$ cat config.mk
export PLATFORM = asap7
export DESIGN_NAME = aer_tx_handshake_flat
export DESIGN_NICKNAME = d
export VERILOG_FILES = /design/src/rtl/aer_tx_handshake_if.sv /design/src/rtl/aer_tx_handshake.sv /design/src/flat_wrapper.sv
export SDC_FILE = /design/constraint.sdc
export NUM_CORES = 1
export LEC_CHECK = 0
export BUFFER_PORTS_ARGS = -buffer_cell BUFx2_ASAP7_75t_R
export CAP_MARGIN = 20
export CORE_ASPECT_RATIO = 0.9
export CORE_MARGIN = 0.75
export CORE_UTILIZATION = 58
export CORNER = TC
export CTS_CLUSTER_DIAMETER = 15
export DETAILED_ROUTE_END_ITERATION = 10
export GPL_ROUTABILITY_DRIVEN = 1
export PLACE_DENSITY_LB_ADDON = 0.12
export SYNTH_ARGS = -nofsm -noshare
export SYNTH_HDL_FRONTEND = slang
export SYNTH_SLANG_ARGS = --single-unit
$ cat constraint.sdc
# times in ps, capacitances in fF
create_clock -name clk -period 340 [get_ports clk]
set_clock_uncertainty 10 [all_clocks]
set_input_delay 0 -clock clk [delete_from_list [all_inputs] [get_ports clk]]
set_output_delay 0 -clock clk [all_outputs]
set_load 2 [all_outputs]
$ cat src/rtl/aer_tx_handshake_if.sv
// Bundle between the channel request FSMs, the AER transmitter and the off-chip receiver.
// master = transmitter side, slave = channel FSMs plus receiver side.
interface aer_tx_handshake_if #(
    parameter int NCH = 2
) ();
    localparam int CH_W = $clog2(NCH);

    logic [NCH-1:0] go_ch;
    logic [NCH-1:0] up_ch;
    logic [NCH-1:0] req_ch;
    logic [NCH-1:0] fs_sen;
    logic [NCH-1:0] fe_d;
    logic           aer_req;
    logic [CH_W:0]  aer_addr;
    logic           aer_ack;
    logic           busy;
    logic           timeout_err;

    modport master (
        input  go_ch, up_ch, req_ch, aer_ack,
        output fs_sen, fe_d, aer_req, aer_addr, busy, timeout_err
    );

    modport slave (
        output go_ch, up_ch, req_ch, aer_ack,
        input  fs_sen, fe_d, aer_req, aer_addr, busy, timeout_err
    );
endinterface

$ cat src/rtl/aer_tx_handshake.sv
// AER transmitter: grants one pending channel event and runs the four-phase REQ/ACK
// handshake, reporting sent/done back to the owning channel FSM.
//
// state   | meaning
// IDLE    | waiting for any go_ch with receiver ack low
// SETUP   | address driven, settling before req
// REQ     | launch req and fs_sen on the next edge
// WAIT_HI | req high, waiting for synchronised ack to rise
// WAIT_LO | req low, waiting for synchronised ack to fall
// DONE    | fe_d high until the channel drops its Req
module aer_tx_handshake #(
    parameter int NCH         = 2,
    parameter int SYNC_STAGES = 2,
    parameter int TIMEOUT_CYC = 1023,
    parameter int SETUP_CYC   = 1
) (
    input  logic               clk,
    input  logic               reset,
    aer_tx_handshake_if.master bus
);
    localparam int CH_W    = $clog2(NCH);
    localparam int TMO_W   = $clog2(TIMEOUT_CYC + 1);
    localparam int SETUP_W = $clog2(SETUP_CYC + 1);

    localparam logic [2:0] IDLE    = 3'd0;
    localparam logic [2:0] SETUP   = 3'd1;
    localparam logic [2:0] REQ     = 3'd2;
    localparam logic [2:0] WAIT_HI = 3'd3;
    localparam logic [2:0] WAIT_LO = 3'd4;
    localparam logic [2:0] DONE    = 3'd5;

    logic [2:0]             state_q, state_d;
    logic [CH_W-1:0]        sel_q, sel_d;
    logic [CH_W:0]          addr_q, addr_d;
    logic [SETUP_W-1:0]     setup_cnt_q, setup_cnt_d;
    logic [TMO_W-1:0]       tmo_cnt_q, tmo_cnt_d;
    logic                   abort_hi_q, abort_hi_d;
    logic                   tmo_err_q, tmo_err_d;
    logic                   aer_req_q, aer_req_d;
    logic                   busy_q, busy_d;
    logic [NCH-1:0]         fs_sen_q, fs_sen_d;
    logic [NCH-1:0]         fe_d_q, fe_d_d;
    logic [SYNC_STAGES-1:0] ack_sync_q, ack_sync_d;
    logic                   ack_s;

    assign ack_sync_d = {ack_sync_q[SYNC_STAGES-2:0], bus.aer_ack};
    assign ack_s      = ack_sync_q[SYNC_STAGES-1];

    always_comb begin
        state_d     = state_q;
        sel_d       = sel_q;
        addr_d      = addr_q;
        setup_cnt_d = setup_cnt_q;
        tmo_cnt_d   = tmo_cnt_q;
        abort_hi_d  = abort_hi_q;
        tmo_err_d   = 1'b0;

        case (state_q)
            IDLE: begin
                abort_hi_d = 1'b0;
                // A receiver still holding ack high is not ready for a new request.
                if ((|bus.go_ch) && !ack_s) begin
                    for (int i = NCH - 1; i >= 0; i--) begin
                        if (bus.go_ch[i]) begin
                            sel_d  = CH_W'(i);
                            addr_d = {CH_W'(i), bus.up_ch[i]};
                        end
                    end
                    setup_cnt_d = SETUP_W'(SETUP_CYC - 1);
                    state_d     = SETUP;
                end
            end
            SETUP: begin
                if (setup_cnt_q == '0) state_d = REQ;
                else                   setup_cnt_d = setup_cnt_q - 1'b1;
            end
            REQ: begin
                tmo_cnt_d = TMO_W'(TIMEOUT_CYC - 1);
                state_d   = WAIT_HI;
            end
            WAIT_HI: begin
                if (ack_s) begin
                    tmo_cnt_d = TMO_W'(TIMEOUT_CYC - 1);
                    state_d   = WAIT_LO;
                end else if (tmo_cnt_q == '0) begin
                    tmo_err_d  = 1'b1;
                    abort_hi_d = 1'b1;
                    state_d    = DONE;
                end else begin
                    tmo_cnt_d = tmo_cnt_q - 1'b1;
                end
            end
            WAIT_LO: begin
                if (!ack_s) begin
                    state_d = DONE;
                end else if (tmo_cnt_q == '0) begin
                    tmo_err_d = 1'b1;
                    state_d   = DONE;
                end else begin
                    tmo_cnt_d = tmo_cnt_q - 1'b1;
                end
            end
            DONE: begin
                // After an unanswered req, a late ack must also be seen to fall.
                if (!bus.req_ch[sel_q] && !(abort_hi_q && ack_s)) state_d = IDLE;
            end
            default: state_d = IDLE;
        endcase

        aer_req_d = (state_d == WAIT_HI);
        busy_d    = (state_d != IDLE);
        fs_sen_d  = '0;
        fe_d_d    = '0;
        if (state_d == WAIT_HI || state_d == WAIT_LO) fs_sen_d[sel_q] = 1'b1;
        if (state_d == DONE)                          fe_d_d[sel_q]   = 1'b1;
    end

    always_ff @(posedge clk or negedge reset) begin
        if (!reset) begin
            state_q     <= IDLE;
            sel_q       <= '0;
            addr_q      <= '0;
            setup_cnt_q <= '0;
            tmo_cnt_q   <= '0;
            abort_hi_q  <= 1'b0;
            tmo_err_q   <= 1'b0;
            aer_req_q   <= 1'b0;
            busy_q      <= 1'b0;
            fs_sen_q    <= '0;
            fe_d_q      <= '0;
            ack_sync_q  <= '0;
        end else begin
            state_q     <= state_d;
            sel_q       <= sel_d;
            addr_q      <= addr_d;
            setup_cnt_q <= setup_cnt_d;
            tmo_cnt_q   <= tmo_cnt_d;
            abort_hi_q  <= abort_hi_d;
            tmo_err_q   <= tmo_err_d;
            aer_req_q   <= aer_req_d;
            busy_q      <= busy_d;
            fs_sen_q    <= fs_sen_d;
            fe_d_q      <= fe_d_d;
            ack_sync_q  <= ack_sync_d;
        end
    end

    assign bus.aer_req     = aer_req_q;
    assign bus.aer_addr    = addr_q;
    assign bus.fs_sen      = fs_sen_q;
    assign bus.fe_d        = fe_d_q;
    assign bus.busy        = busy_q;
    assign bus.timeout_err = tmo_err_q;
endmodule
$ cat src/flat_wrapper.sv
// flat-port wrapper written by rule: the top's interface ports become plain ports
module aer_tx_handshake_flat 
#(
    parameter int NCH         = 2,
    parameter int SYNC_STAGES = 2,
    parameter int TIMEOUT_CYC = 1023,
    parameter int SETUP_CYC   = 1
)
  (clk, reset, bus_go_ch, bus_up_ch, bus_req_ch, bus_aer_ack, bus_fs_sen, bus_fe_d, bus_aer_req, bus_aer_addr, bus_busy, bus_timeout_err);
  aer_tx_handshake_if #(.NCH(NCH)) bus_i ();
  input  logic clk;
  input  logic reset;
  input wire logic [$bits(bus_i.go_ch)-1:0] bus_go_ch;
  input wire logic [$bits(bus_i.up_ch)-1:0] bus_up_ch;
  input wire logic [$bits(bus_i.req_ch)-1:0] bus_req_ch;
  input wire logic [$bits(bus_i.aer_ack)-1:0] bus_aer_ack;
  output wire logic [$bits(bus_i.fs_sen)-1:0] bus_fs_sen;
  output wire logic [$bits(bus_i.fe_d)-1:0] bus_fe_d;
  output wire logic [$bits(bus_i.aer_req)-1:0] bus_aer_req;
  output wire logic [$bits(bus_i.aer_addr)-1:0] bus_aer_addr;
  output wire logic [$bits(bus_i.busy)-1:0] bus_busy;
  output wire logic [$bits(bus_i.timeout_err)-1:0] bus_timeout_err;
  assign bus_i.go_ch = bus_go_ch;
  assign bus_i.up_ch = bus_up_ch;
  assign bus_i.req_ch = bus_req_ch;
  assign bus_i.aer_ack = bus_aer_ack;
  assign bus_fs_sen = bus_i.fs_sen;
  assign bus_fe_d = bus_i.fe_d;
  assign bus_aer_req = bus_i.aer_req;
  assign bus_aer_addr = bus_i.aer_addr;
  assign bus_busy = bus_i.busy;
  assign bus_timeout_err = bus_i.timeout_err;
  aer_tx_handshake #(.NCH(NCH), .SYNC_STAGES(SYNC_STAGES), .TIMEOUT_CYC(TIMEOUT_CYC), .SETUP_CYC(SETUP_CYC)) u_core (.clk(clk), .reset(reset), .bus(bus_i));
endmodule
==> run_results.csv, run 1 <==
group,metric,value,unit
placement,place.gp.congestion,0.514,
placement,portBuffers,17,
yosys,synth_seq_cells,25,
floorplanning,pin_count,18,
floorplanning,die-area,55.9,µm²
route,drt-total-wl,355,µm
yosys,synthArstFlopShare,100,%
route,firstDrtPassIters,3,
yosys,synthFlopType,"DFFASRHQNx1",
route,drc,0,
cts,cts-root-buf,"BUFx2",
critical_path,worstPathMaxFanout,12,
floorplanning,start_util,61.2,%
floorplanning,die_width,7.80,µm
critical_path,crit_type,"flop to flop",
yosys,ys_top_cells_by_count,"25 x DFFASRHQNx1, 21 x INVx1, 10 x NAND2x1",
timing,worst_pin_slew,105,ps
timing,fin_crit_sh,89.7,%
pwr,p_per_area,14100,mW/mm²
yosys,synthTopCellsByArea,"DFFASRHQNx1 46%, OA211x2 4.5%, INVx1 4.4%",
cells_and_area,multi_input_area,9.42,µm²
yosys,synth_area,20.7,µm²
floorplanning,core,33.8,µm²
route,num_vias,1480,
cells_and_area,final_nets,213,
cts,post-cts-setup-buffer-count,0,
run_status,status,"finished clean",
cts,clock_path_buffers,2,
timing,setup-violations-final,0,
yosys,seq_area_frac_synth,45.8,%
yosys,yosysMostFrequentCell,"DFFASRHQNx1",
timing,period_needed,305,ps
cts,numCtsBuffers,3,
cts,htree_levels,1,
pwr,peakVddDrop,3.09,mV
critical_path,cp.arrival,330,ps
cells_and_area,final-seq-area,9.48,µm²
cells_and_area,fillers,169,
timing,fmax,3280,MHz
critical_path,end_kind,"flop",
yosys,yosysWarnings,1,
route,drt_first_iter_violations,54,
timing,maxSlewViolCount,0,
yosys,yosysUniqueCellTypes,31,
floorplanning,fp-row-count,20,
placement,hpwl,251,µm
cts,cts.sink_count,25,
cells_and_area,syn_to_final_growth,22.2,%
placement,place_ws,47.3,ps
cells_and_area,antenna_cells,0,
yosys,yosysTopAreaCell,"DFFASRHQNx1",
critical_path,crit_required,365,ps
route,wl_per_cell,1.46,µm
cells_and_area,drive_gt1_share,38.4,%
grt,grt_pass1_vias,1439,
cells_and_area,fin_area,25.3,µm²
cts,cts_resized,0,
route,final_antenna_net_count,0,
yosys,avgSynthCellArea,0.144,µm²
critical_path,cp-start-kind,"flop",
cts,clk_pin_slew,41,ps
timing,final.setup.tns,0,ps
grt,grt-ovfl-total,0,
pwr,p_leak,0.0172,µW
timing,max_slew_margin,67.2,%
run,drv_cap,0,
timing,rsz0062_at_grt,"false",
cts,ctsHoldBuffers,19,
placement,place_area,23.6,µm²
yosys,synth_top_area_share,45.8,%
hold_path,hold_class,"input port to flop",
grt,grt_max_degree,26,
cts,cts_tree,"done",
route,avgViaCountPerCell,6.09,
timing,finalWorstSetupSlack,35.1,ps
cts,clock_latency,50,ps
grt,track_usage,9.03,%
grt,grt_pass1_wl,629,µm
yosys,synthCells,144,
timing,hold_viol,0,
floorplanning,die_h,7.17,µm
==> critical path: stages (launching register included) <==
cell,delay (ps)
DFFASRHQNx1,96
INVx1,42
AND2x2,45
OA211x2,44
AND4x1,34
OR3x1,18
==> state kept, by name, indices dropped and copies added, names as in the netlist <==
signal / count
u_core.abort_hi_q: 1
u_core.ack_sync_q: 2
u_core.bus.aer_addr: 1
u_core.bus.aer_req: 1
u_core.bus.busy: 1
u_core.bus.fe_d: 2
u_core.bus.fs_sen: 2
u_core.bus.timeout_err: 1
u_core.sel_q: 1
u_core.state_q: 3
u_core.tmo_cnt_q: 10
==> metrics by stage <==
stage	power [µW]	utilization [%]	instances	hold slack [ps]
floorplan	295	-	168	-31.2
global placement	310	69.8	220	-4.47
detailed placement	312	69.8	220	-4.13
CTS	355	74.7	243	2.01
global route	371	74.7	243	2.47
finish	356	74.7	243	2.74
==> layout by cell type, fill, tap and decap left out, types with 3 or more instances in the layout <==
master / count
NAND2x1: 10
BUFx2: 40
INVx1: 21
AO21x1: 7
TIEHIx1: 25
AO221x1: 4
DFFASRHQNx1: 25
AND4x2: 6
OA21x2: 4
OA211x2: 8
AOI21x1: 3
OR3x1: 8
OAI21x1: 4
NOR2x1: 6
AND3x1: 6
AND2x2: 6
==> metal layers <==
metal | wire length [µm] | GRT usage, % | vias up
M7 | 0 | 0 | -
M6 | 0 | 0 | 0
M5 | 8 | 2.92 | 0
M4 | 33 | 1.92 | 13
M3 | 186 | 19.6 | 83
M2 | 127 | 19.6 | 794
M1 | - | - | 590
==> power breakdown <==
group	internal (µW)	switching, µW	total [µW]
combinational	87.5	95.7	183
clock	12.0	25.4	37.4
sequential	110	25.5	136
total	210	147	356
==> final timing paths <==
check,from,end,slack [ps],cells after the start
setup / recovery,u_core.state_q[1],u_core.tmo_cnt_q[3],35,5
hold / removal,bus_req_ch[0],u_core.state_q[2],3,5
setup reg to reg,u_core.state_q[1],u_core.tmo_cnt_q[3],35,5
hold reg to reg,u_core.ack_sync_q[0],u_core.ack_sync_q[1],31,1
max in group asynchronous,reset,u_core.tmo_cnt_q[5],280,5
min in group asynchronous,reset,u_core.sel_q,9,5
==> cells by family after synthesis <==
group | after synthesis | share of synthesized area [%]
flip-flops | 25 | 45.8
other | 1 | 0.211
buffers and inverters | 30 | 8.46
AO/OA/AOI/OAI | 35 | 20.3
AND/OR/NAND/NOR | 53 | 25.2
==> cell type report <==
class,instances,area share (%)
Sequential cell,25,37.5
Multi-Input combinational cell,88,37.3
Timing Repair Buffer,38,11.1
Tap cell,40,4.61
Tie cell,25,4.33
Inverter,23,4.09
Clock buffer,4,1.15
No activity file was read; power rests on OpenSTA's default activity.
==> inputs of run 2 (changes only) <==
- ABC_AREA: not set -> 1
- CTS_CLUSTER_DIAMETER: 15 -> not set
==> run 2 against run 1 <==
Effect of this change:
- clock power decreased by 1%
- setup slack improved by 7.9 ps
- sequential share of layout area is 1.4 points lower
- register-to-register slack improved by 8 ps
- sequential power is 4% lower
- design area increased by 4.0%
- synthesized cell count grew 2.1%
- non-clock buffer count up 2
- critical path depth rose by 2
- power up 8.4%
- first-iteration DRC count down 41%
==> run_results.csv, run 2 <==
group,metric,value,unit
critical_path,r2r_start,"u_core.state_q[1]",
cts,cts_resized,0,
cts,post-cts-setup-buffer-count,0,
cts,clock_latency,50,ps
route,num_vias,1362,
yosys,yosysTopAreaCell,"DFFASRHQNx1",
route,drt-total-wl,318,µm
yosys,seq_area_frac_synth,44.2,%
yosys,synthCells,147,
yosys,avgSynthCellArea,0.146,µm²
cells_and_area,final_cells,251,
cts,numCtsBuffers,3,
grt,grt_pass1_vias,1352,
grt,grt_max_degree,26,
cells_and_area,final_nets,219,
pwr,internal_power,202,µW
critical_path,worstPathMaxFanout,7,
cts,cts.sink_count,25,
grt,grt_pass1_wl,563,µm
cells_and_area,regMostFlops,"u_core.tmo_cnt_q",
run_status,status,"finished clean",
floorplanning,die-area,57.4,µm²
cells_and_area,drive_gt1_share,32.5,%
pwr,p_sw_share,47.7,%
timing,rsz0062_at_grt,"false",
yosys,yosysUniqueCellTypes,28,
cts,clock_path_buffers,2,
floorplanning,start_util,59.3,%
yosys,synthFlopType,"DFFASRHQNx1",
timing,max_slew_margin,66.7,%
yosys,synth_top_area_share,44.2,%
timing,maxSlewViolCount,0,
yosys,ys_top_cells_by_count,"26 x INVx1, 25 x DFFASRHQNx1, 14 x AOI21x1",
critical_path,crit_type,"flop to flop",
critical_path,end_kind,"flop",
critical_path,startpoint,"u_core.state_q[1]",
floorplanning,die_h,7.27,µm
placement,place_area,24.6,µm²
floorplanning,fp-row-count,21,
placement,post-place-cells,228,
cts,clk_pin_slew,39,ps
run,drv_cap,0,
cts,htree_levels,1,
pwr,p_per_area,14700,mW/mm²
floorplanning,pin_count,18,
hold_path,hold_class,"input port to flop",
critical_path,reg2regPathDepth,7,
cells_and_area,final_core_util,72.8,%
timing,fmax,3370,MHz
route,avgViaCountPerCell,5.43,
yosys,synth_seq_cells,25,
critical_path,r2r-end,"u_core.tmo_cnt_q[6]",
critical_path,regToRegSetupSlack,43,ps
pwr,combPwrFrac,56.9,%
cts,ctsHoldBuffers,19,
cells_and_area,fin_area,26.3,µm²
pwr,p_leak,0.0169,µW
grt,track_usage,8.05,%
yosys,yosysMostFrequentCell,"INVx1",
cells_and_area,fillers,192,
pwr,p_seq_share,33.6,%
timing,fin_crit_sh,87.4,%
critical_path,cp-start-kind,"flop",
route,drt_first_iter_violations,32,
placement,hpwl,250,µm
cells_and_area,syn_to_final_growth,22.7,%
cells_and_area,reg_top3,"u_core.tmo_cnt_q: 10 flops, u_core.state_q: 3 flops",
route,final_antenna_net_count,0,
critical_path,cp.arrival,321,ps
pwr,switching_power,184,µW
route,wl_per_cell,1.27,µm
critical_path,critical_path.endpoint,"u_core.tmo_cnt_q[6]",
route,route.m4.wl,20,µm
floorplanning,die_width,7.91,µm
cells_and_area,layout_commonest_cell,"BUFx2",
cts,cts-root-buf,"BUFx2",
yosys,synth_area,21.4,µm²
pwr,power,386,µW
cells_and_area,final_cell_mix,"40 x BUFx2, 26 x INVx1, 25 x DFFASRHQNx1, 25 x TIEHIx1, 14 x AOI21x1",
timing,hold_viol,0,
cts,cts_tree,"done",
route,dr_wl_m3,169,µm
cells_and_area,largest_reg_flops,10,
floorplanning,core,36.1,µm²
timing,setup-violations-final,0,
route,drc,0,
route,wl_m2,120,µm
critical_path,crit_required,364,ps
timing,period_needed,297,ps
pwr,peakVddDrop,3.47,mV
timing,worst_pin_slew,107,ps
yosys,synthArstFlopShare,100,%
timing,final.setup.tns,0,ps
route,firstDrtPassIters,2,
cells_and_area,antenna_cells,0,
placement,place.gp.congestion,0.515,
yosys,yosysWarnings,1,
pwr,clockPowerShare,9.6,%
placement,portBuffers,17,
grt,grt-ovfl-total,0,
yosys,synthTopCellsByArea,"DFFASRHQNx1 44%, AOI21x1 7.6%, INVx1 5.3%",
-- run 2: changes by cell type after synthesis, sizes merged, moves of 4 or more --
cell,change
NOR3,+5
OR3,-5
OA211,-8
NAND3,+4
NAND2,+4
AO221,-4
INV,+8
NOR2,+6
AND4,-6
AOI21,+11
-- run 2: worst max-delay path: stages (launching register included) --
cell and delay [ps]:
DFFASRHQNx1 87, NAND2x2 26, NOR2x2 17, AO21x1 49, NAND2x2 27, NOR2x2 21
AO21x1 32, NAND2x2 11
-- run 2: how the worst min path moves through the flow --
stage / startpoint / slack [ps] / end / cells past startpoint
2_1_floorplan: reset / -31 / u_core.abort_hi_q / 0
3_3_place_gp: bus_aer_ack / -4 / u_core.ack_sync_q[0] / 1
3_5_place_dp: bus_aer_ack / -5 / u_core.ack_sync_q[0] / 1
4_1_cts: bus_go_ch[1] / 6 / u_core.sel_q / 5
5_1_grt: bus_go_ch[1] / 6 / u_core.sel_q / 5
6_report: bus_go_ch[1] / 6 / u_core.sel_q / 5
-- run 2: stage by stage --
step,hold WS (ps),worst slack [ps]
2_1_floorplan,-31.2,54.6
3_3_place_gp,-4.49,56.8
3_5_place_dp,-4.54,50.4
4_1_cts,5.85,45.3
5_1_grt,5.79,34.5
6_report,6.39,43.0
-- run 2: layout make-up --
type / instances / area (µm²) / share of cell area, %
Inverter: 31 / 1.44 / 5.49
Sequential cell: 25 / 9.48 / 36.1
Tie cell: 25 / 1.09 / 4.16
Multi-Input combinational cell: 84 / 9.78 / 37.2
Timing Repair Buffer: 40 / 2.97 / 11.3
Clock buffer: 4 / 0.292 / 1.11
Tap cell: 42 / 1.22 / 4.66
-- run 2: kinds of logic after synthesis --
logic type             count (synthesis)  share of synthesized area (%)
other                                  1                          0.204
AO/OA/AOI/OAI                         32                           16.3
AND/OR/NAND/NOR                       52                           29.3
buffers and inverters                 37                           9.87
flip-flops                            25                           44.2
-- run 2: routing by layer --
layer / part of all wire, % / up-vias / global-route usage, %
M7: 0 / - / 0
M6: 0 / 0 / 0
M5: 2.5 / 0 / 2.71
M4: 6.3 / 10 / 1.82
M3: 53 / 52 / 17.6
M2: 38 / 744 / 17.2
M1: - / 556 / -
-- run 2: power groups by stage --
| stage | logic (µW) | clock network, µW | registers (µW) |
|---|---|---|---|
| after global placement | 208 | 0 | 132 |
| after CTS | 220 | 37.7 | 130 |
| after detailed placement | 211 | 0 | 133 |
| after floorplan | 197 | 0 | 126 |
| after global routing | 232 | 40.1 | 131 |
| final | 220 | 36.9 | 130 |
==> inputs of run 3 (changes only) <==
- ABC_CLOCK_PERIOD_IN_PS: not set -> 340
- CELL_PAD_IN_SITES_DETAIL_PLACEMENT: not set -> 0
- CELL_PAD_IN_SITES_GLOBAL_PLACEMENT: not set -> 2
- CORE_UTILIZATION: 58 -> 40
==> run 3 against run 2 <==
Effect of this change:
- global-route usage decreased by 2.3 points
- utilization fell by 22 points
- clock power is 4% higher
- combinational power hardly changed
- power grew 0.13%
- sequential share of layout area fell by 0.32 points
- first-iteration DRC count shrank 72%
- critical endpoint unchanged
- largest cell class unchanged
- highest routed layer unchanged
- flip-flop and latch count unchanged
- maximum frequency hardly changed
==> run_results.csv, run 3 (synthesis results as in run 2) <==
group,metric,value,unit
run_status,status,"finished clean",
cells_and_area,regMostFlops,"u_core.tmo_cnt_q",
critical_path,cp-start-kind,"flop",
critical_path,crit_required,365,ps
cells_and_area,final_nets,219,
route,drt_first_iter_violations,9,
route,num_vias,1377,
placement,place_area,24.8,µm²
cts,cts_tree,"done",
route,drt-total-wl,324,µm
cells_and_area,fin_area,26.5,µm²
cells_and_area,syn_to_final_growth,23.8,%
floorplanning,start_util,41.4,%
cts,cts.sink_count,25,
timing,fmax,3370,MHz
route,wl_m2,146,µm
timing,setup-violations-final,0,
placement,hpwl,256,µm
placement,portBuffers,17,
pwr,p_leak,0.0169,µW
grt,grt_pass1_wl,579,µm
route,avgViaCountPerCell,5.32,
cts,htree_levels,1,
cells_and_area,final_cell_mix,"40 x BUFx2, 26 x INVx1, 25 x DFFASRHQNx1, 25 x TIEHIx1, 14 x AOI21x1",
critical_path,worstPathMaxFanout,7,
cells_and_area,layout_commonest_cell,"BUFx2",
cells_and_area,reg_top3,"u_core.tmo_cnt_q: 10 flops, u_core.state_q: 3 flops",
timing,hold_viol,0,
cts,cts_resized,0,
route,firstDrtPassIters,3,
cells_and_area,largest_reg_flops,10,
timing,worst_pin_slew,108,ps
timing,fin_crit_sh,87.3,%
grt,grt-ovfl-total,0,
timing,rsz0062_at_grt,"false",
cts,clk_pin_slew,43,ps
route,drc,0,
cells_and_area,final_core_util,51.2,%
critical_path,cp.arrival,321,ps
timing,period_needed,297,ps
floorplanning,die-area,77.8,µm²
hold_path,hold_class,"input port to flop",
route,route.m4.wl,15,µm
cts,post-cts-setup-buffer-count,0,
cells_and_area,antenna_cells,0,
placement,place.gp.congestion,0.522,
cts,clock_path_buffers,2,
critical_path,end_kind,"flop",
timing,final.setup.tns,0,ps
cts,clock_latency,50,ps
grt,track_usage,5.78,%
floorplanning,core,51.8,µm²
cells_and_area,fillers,276,
route,dr_wl_m3,155,µm
timing,max_slew_margin,66.3,%
floorplanning,die_h,8.44,µm
grt,grt_pass1_vias,1378,
timing,maxSlewViolCount,0,
floorplanning,fp-row-count,25,
timing,whs,5.43,ps
floorplanning,pin_count,18,
route,wl_per_cell,1.25,µm
cts,numCtsBuffers,3,
pwr,peakVddDrop,3.69,mV
grt,grt_max_degree,26,
cts,ctsHoldBuffers,19,
floorplanning,die_width,9.21,µm
route,final_antenna_net_count,0,
cells_and_area,drive_gt1_share,32.5,%
cts,cts-root-buf,"BUFx2",
run,drv_cap,0,
pwr,p_per_area,14600,mW/mm²
critical_path,crit_type,"flop to flop",
==> run 3: cell counts in the layout (fill, tap and decap cells not counted) <==
No cell type changed its count.
==> run 3: area by class of cell <==
cell class | instances | area (µm²) | share of cell area (%)
flip-flops and latches | 25 | 9.48 | 35.7
repair buffers | 40 | 2.97 | 11.2
inverters | 31 | 1.44 | 5.44
well taps | 50 | 1.46 | 5.50
clock buffers | 4 | 0.292 | 1.10
tie cells | 25 | 1.09 | 4.12
multi-input cells | 84 | 9.78 | 36.9
==> run 3: worst max-delay path, cell delays in order (launching register included) <==
cell,delay [ps]
DFFASRHQNx1,87
NAND2x2,26
NOR2x2,17
AO21x1,49
NAND2x2,27
NOR2x2,21
AO21x1,32
NAND2x2,12
==> run 3: routing by layer <==
layer  global-route usage (%)  share of wire [%]  up-vias
M1                          -                  -      556
M5                       1.73                1.9        0
M4                       1.40                4.6        9
M2                       13.2                 45      777
M6                          0                  0        0
M3                       11.7                 48       35
M7                          0                  0        -
==> run 3: worst paths after layout <==
| path | cells after the start | slack, ps | startpoint | endpoint |
|---|---|---|---|---|
| worst max-delay path | 7 | 43 | u_core.state_q[1] | u_core.tmo_cnt_q[6] |
| worst min-delay path | 5 | 5 | bus_go_ch[1] | u_core.sel_q |
| worst max register to register | 7 | 43 | u_core.state_q[1] | u_core.tmo_cnt_q[6] |
| worst min register to register | 1 | 36 | u_core.ack_sync_q[0] | u_core.ack_sync_q[1] |
| max in group asynchronous | 5 | 279 | reset | u_core.tmo_cnt_q[3] |
| min in group asynchronous | 5 | 11 | reset | u_core.bus.aer_addr[0] |
==> run 3: metrics by stage <==
step	std cells	power, µW	setup WS, ps
after floorplan	171	323	54.6
after global placement	236	343	55.0
after detailed placement	236	344	49.2
after CTS	259	390	43.5
after global routing	259	406	33.8
final	259	387	43.3
==> run 3: where the power goes <==
| part | switching [µW] | internal (µW) |
|---|---|---|
| combinational | 138 | 81.9 |
| clock | 26.4 | 12.1 |
| sequential | 20.8 | 108 |
| total | 185 | 202 |
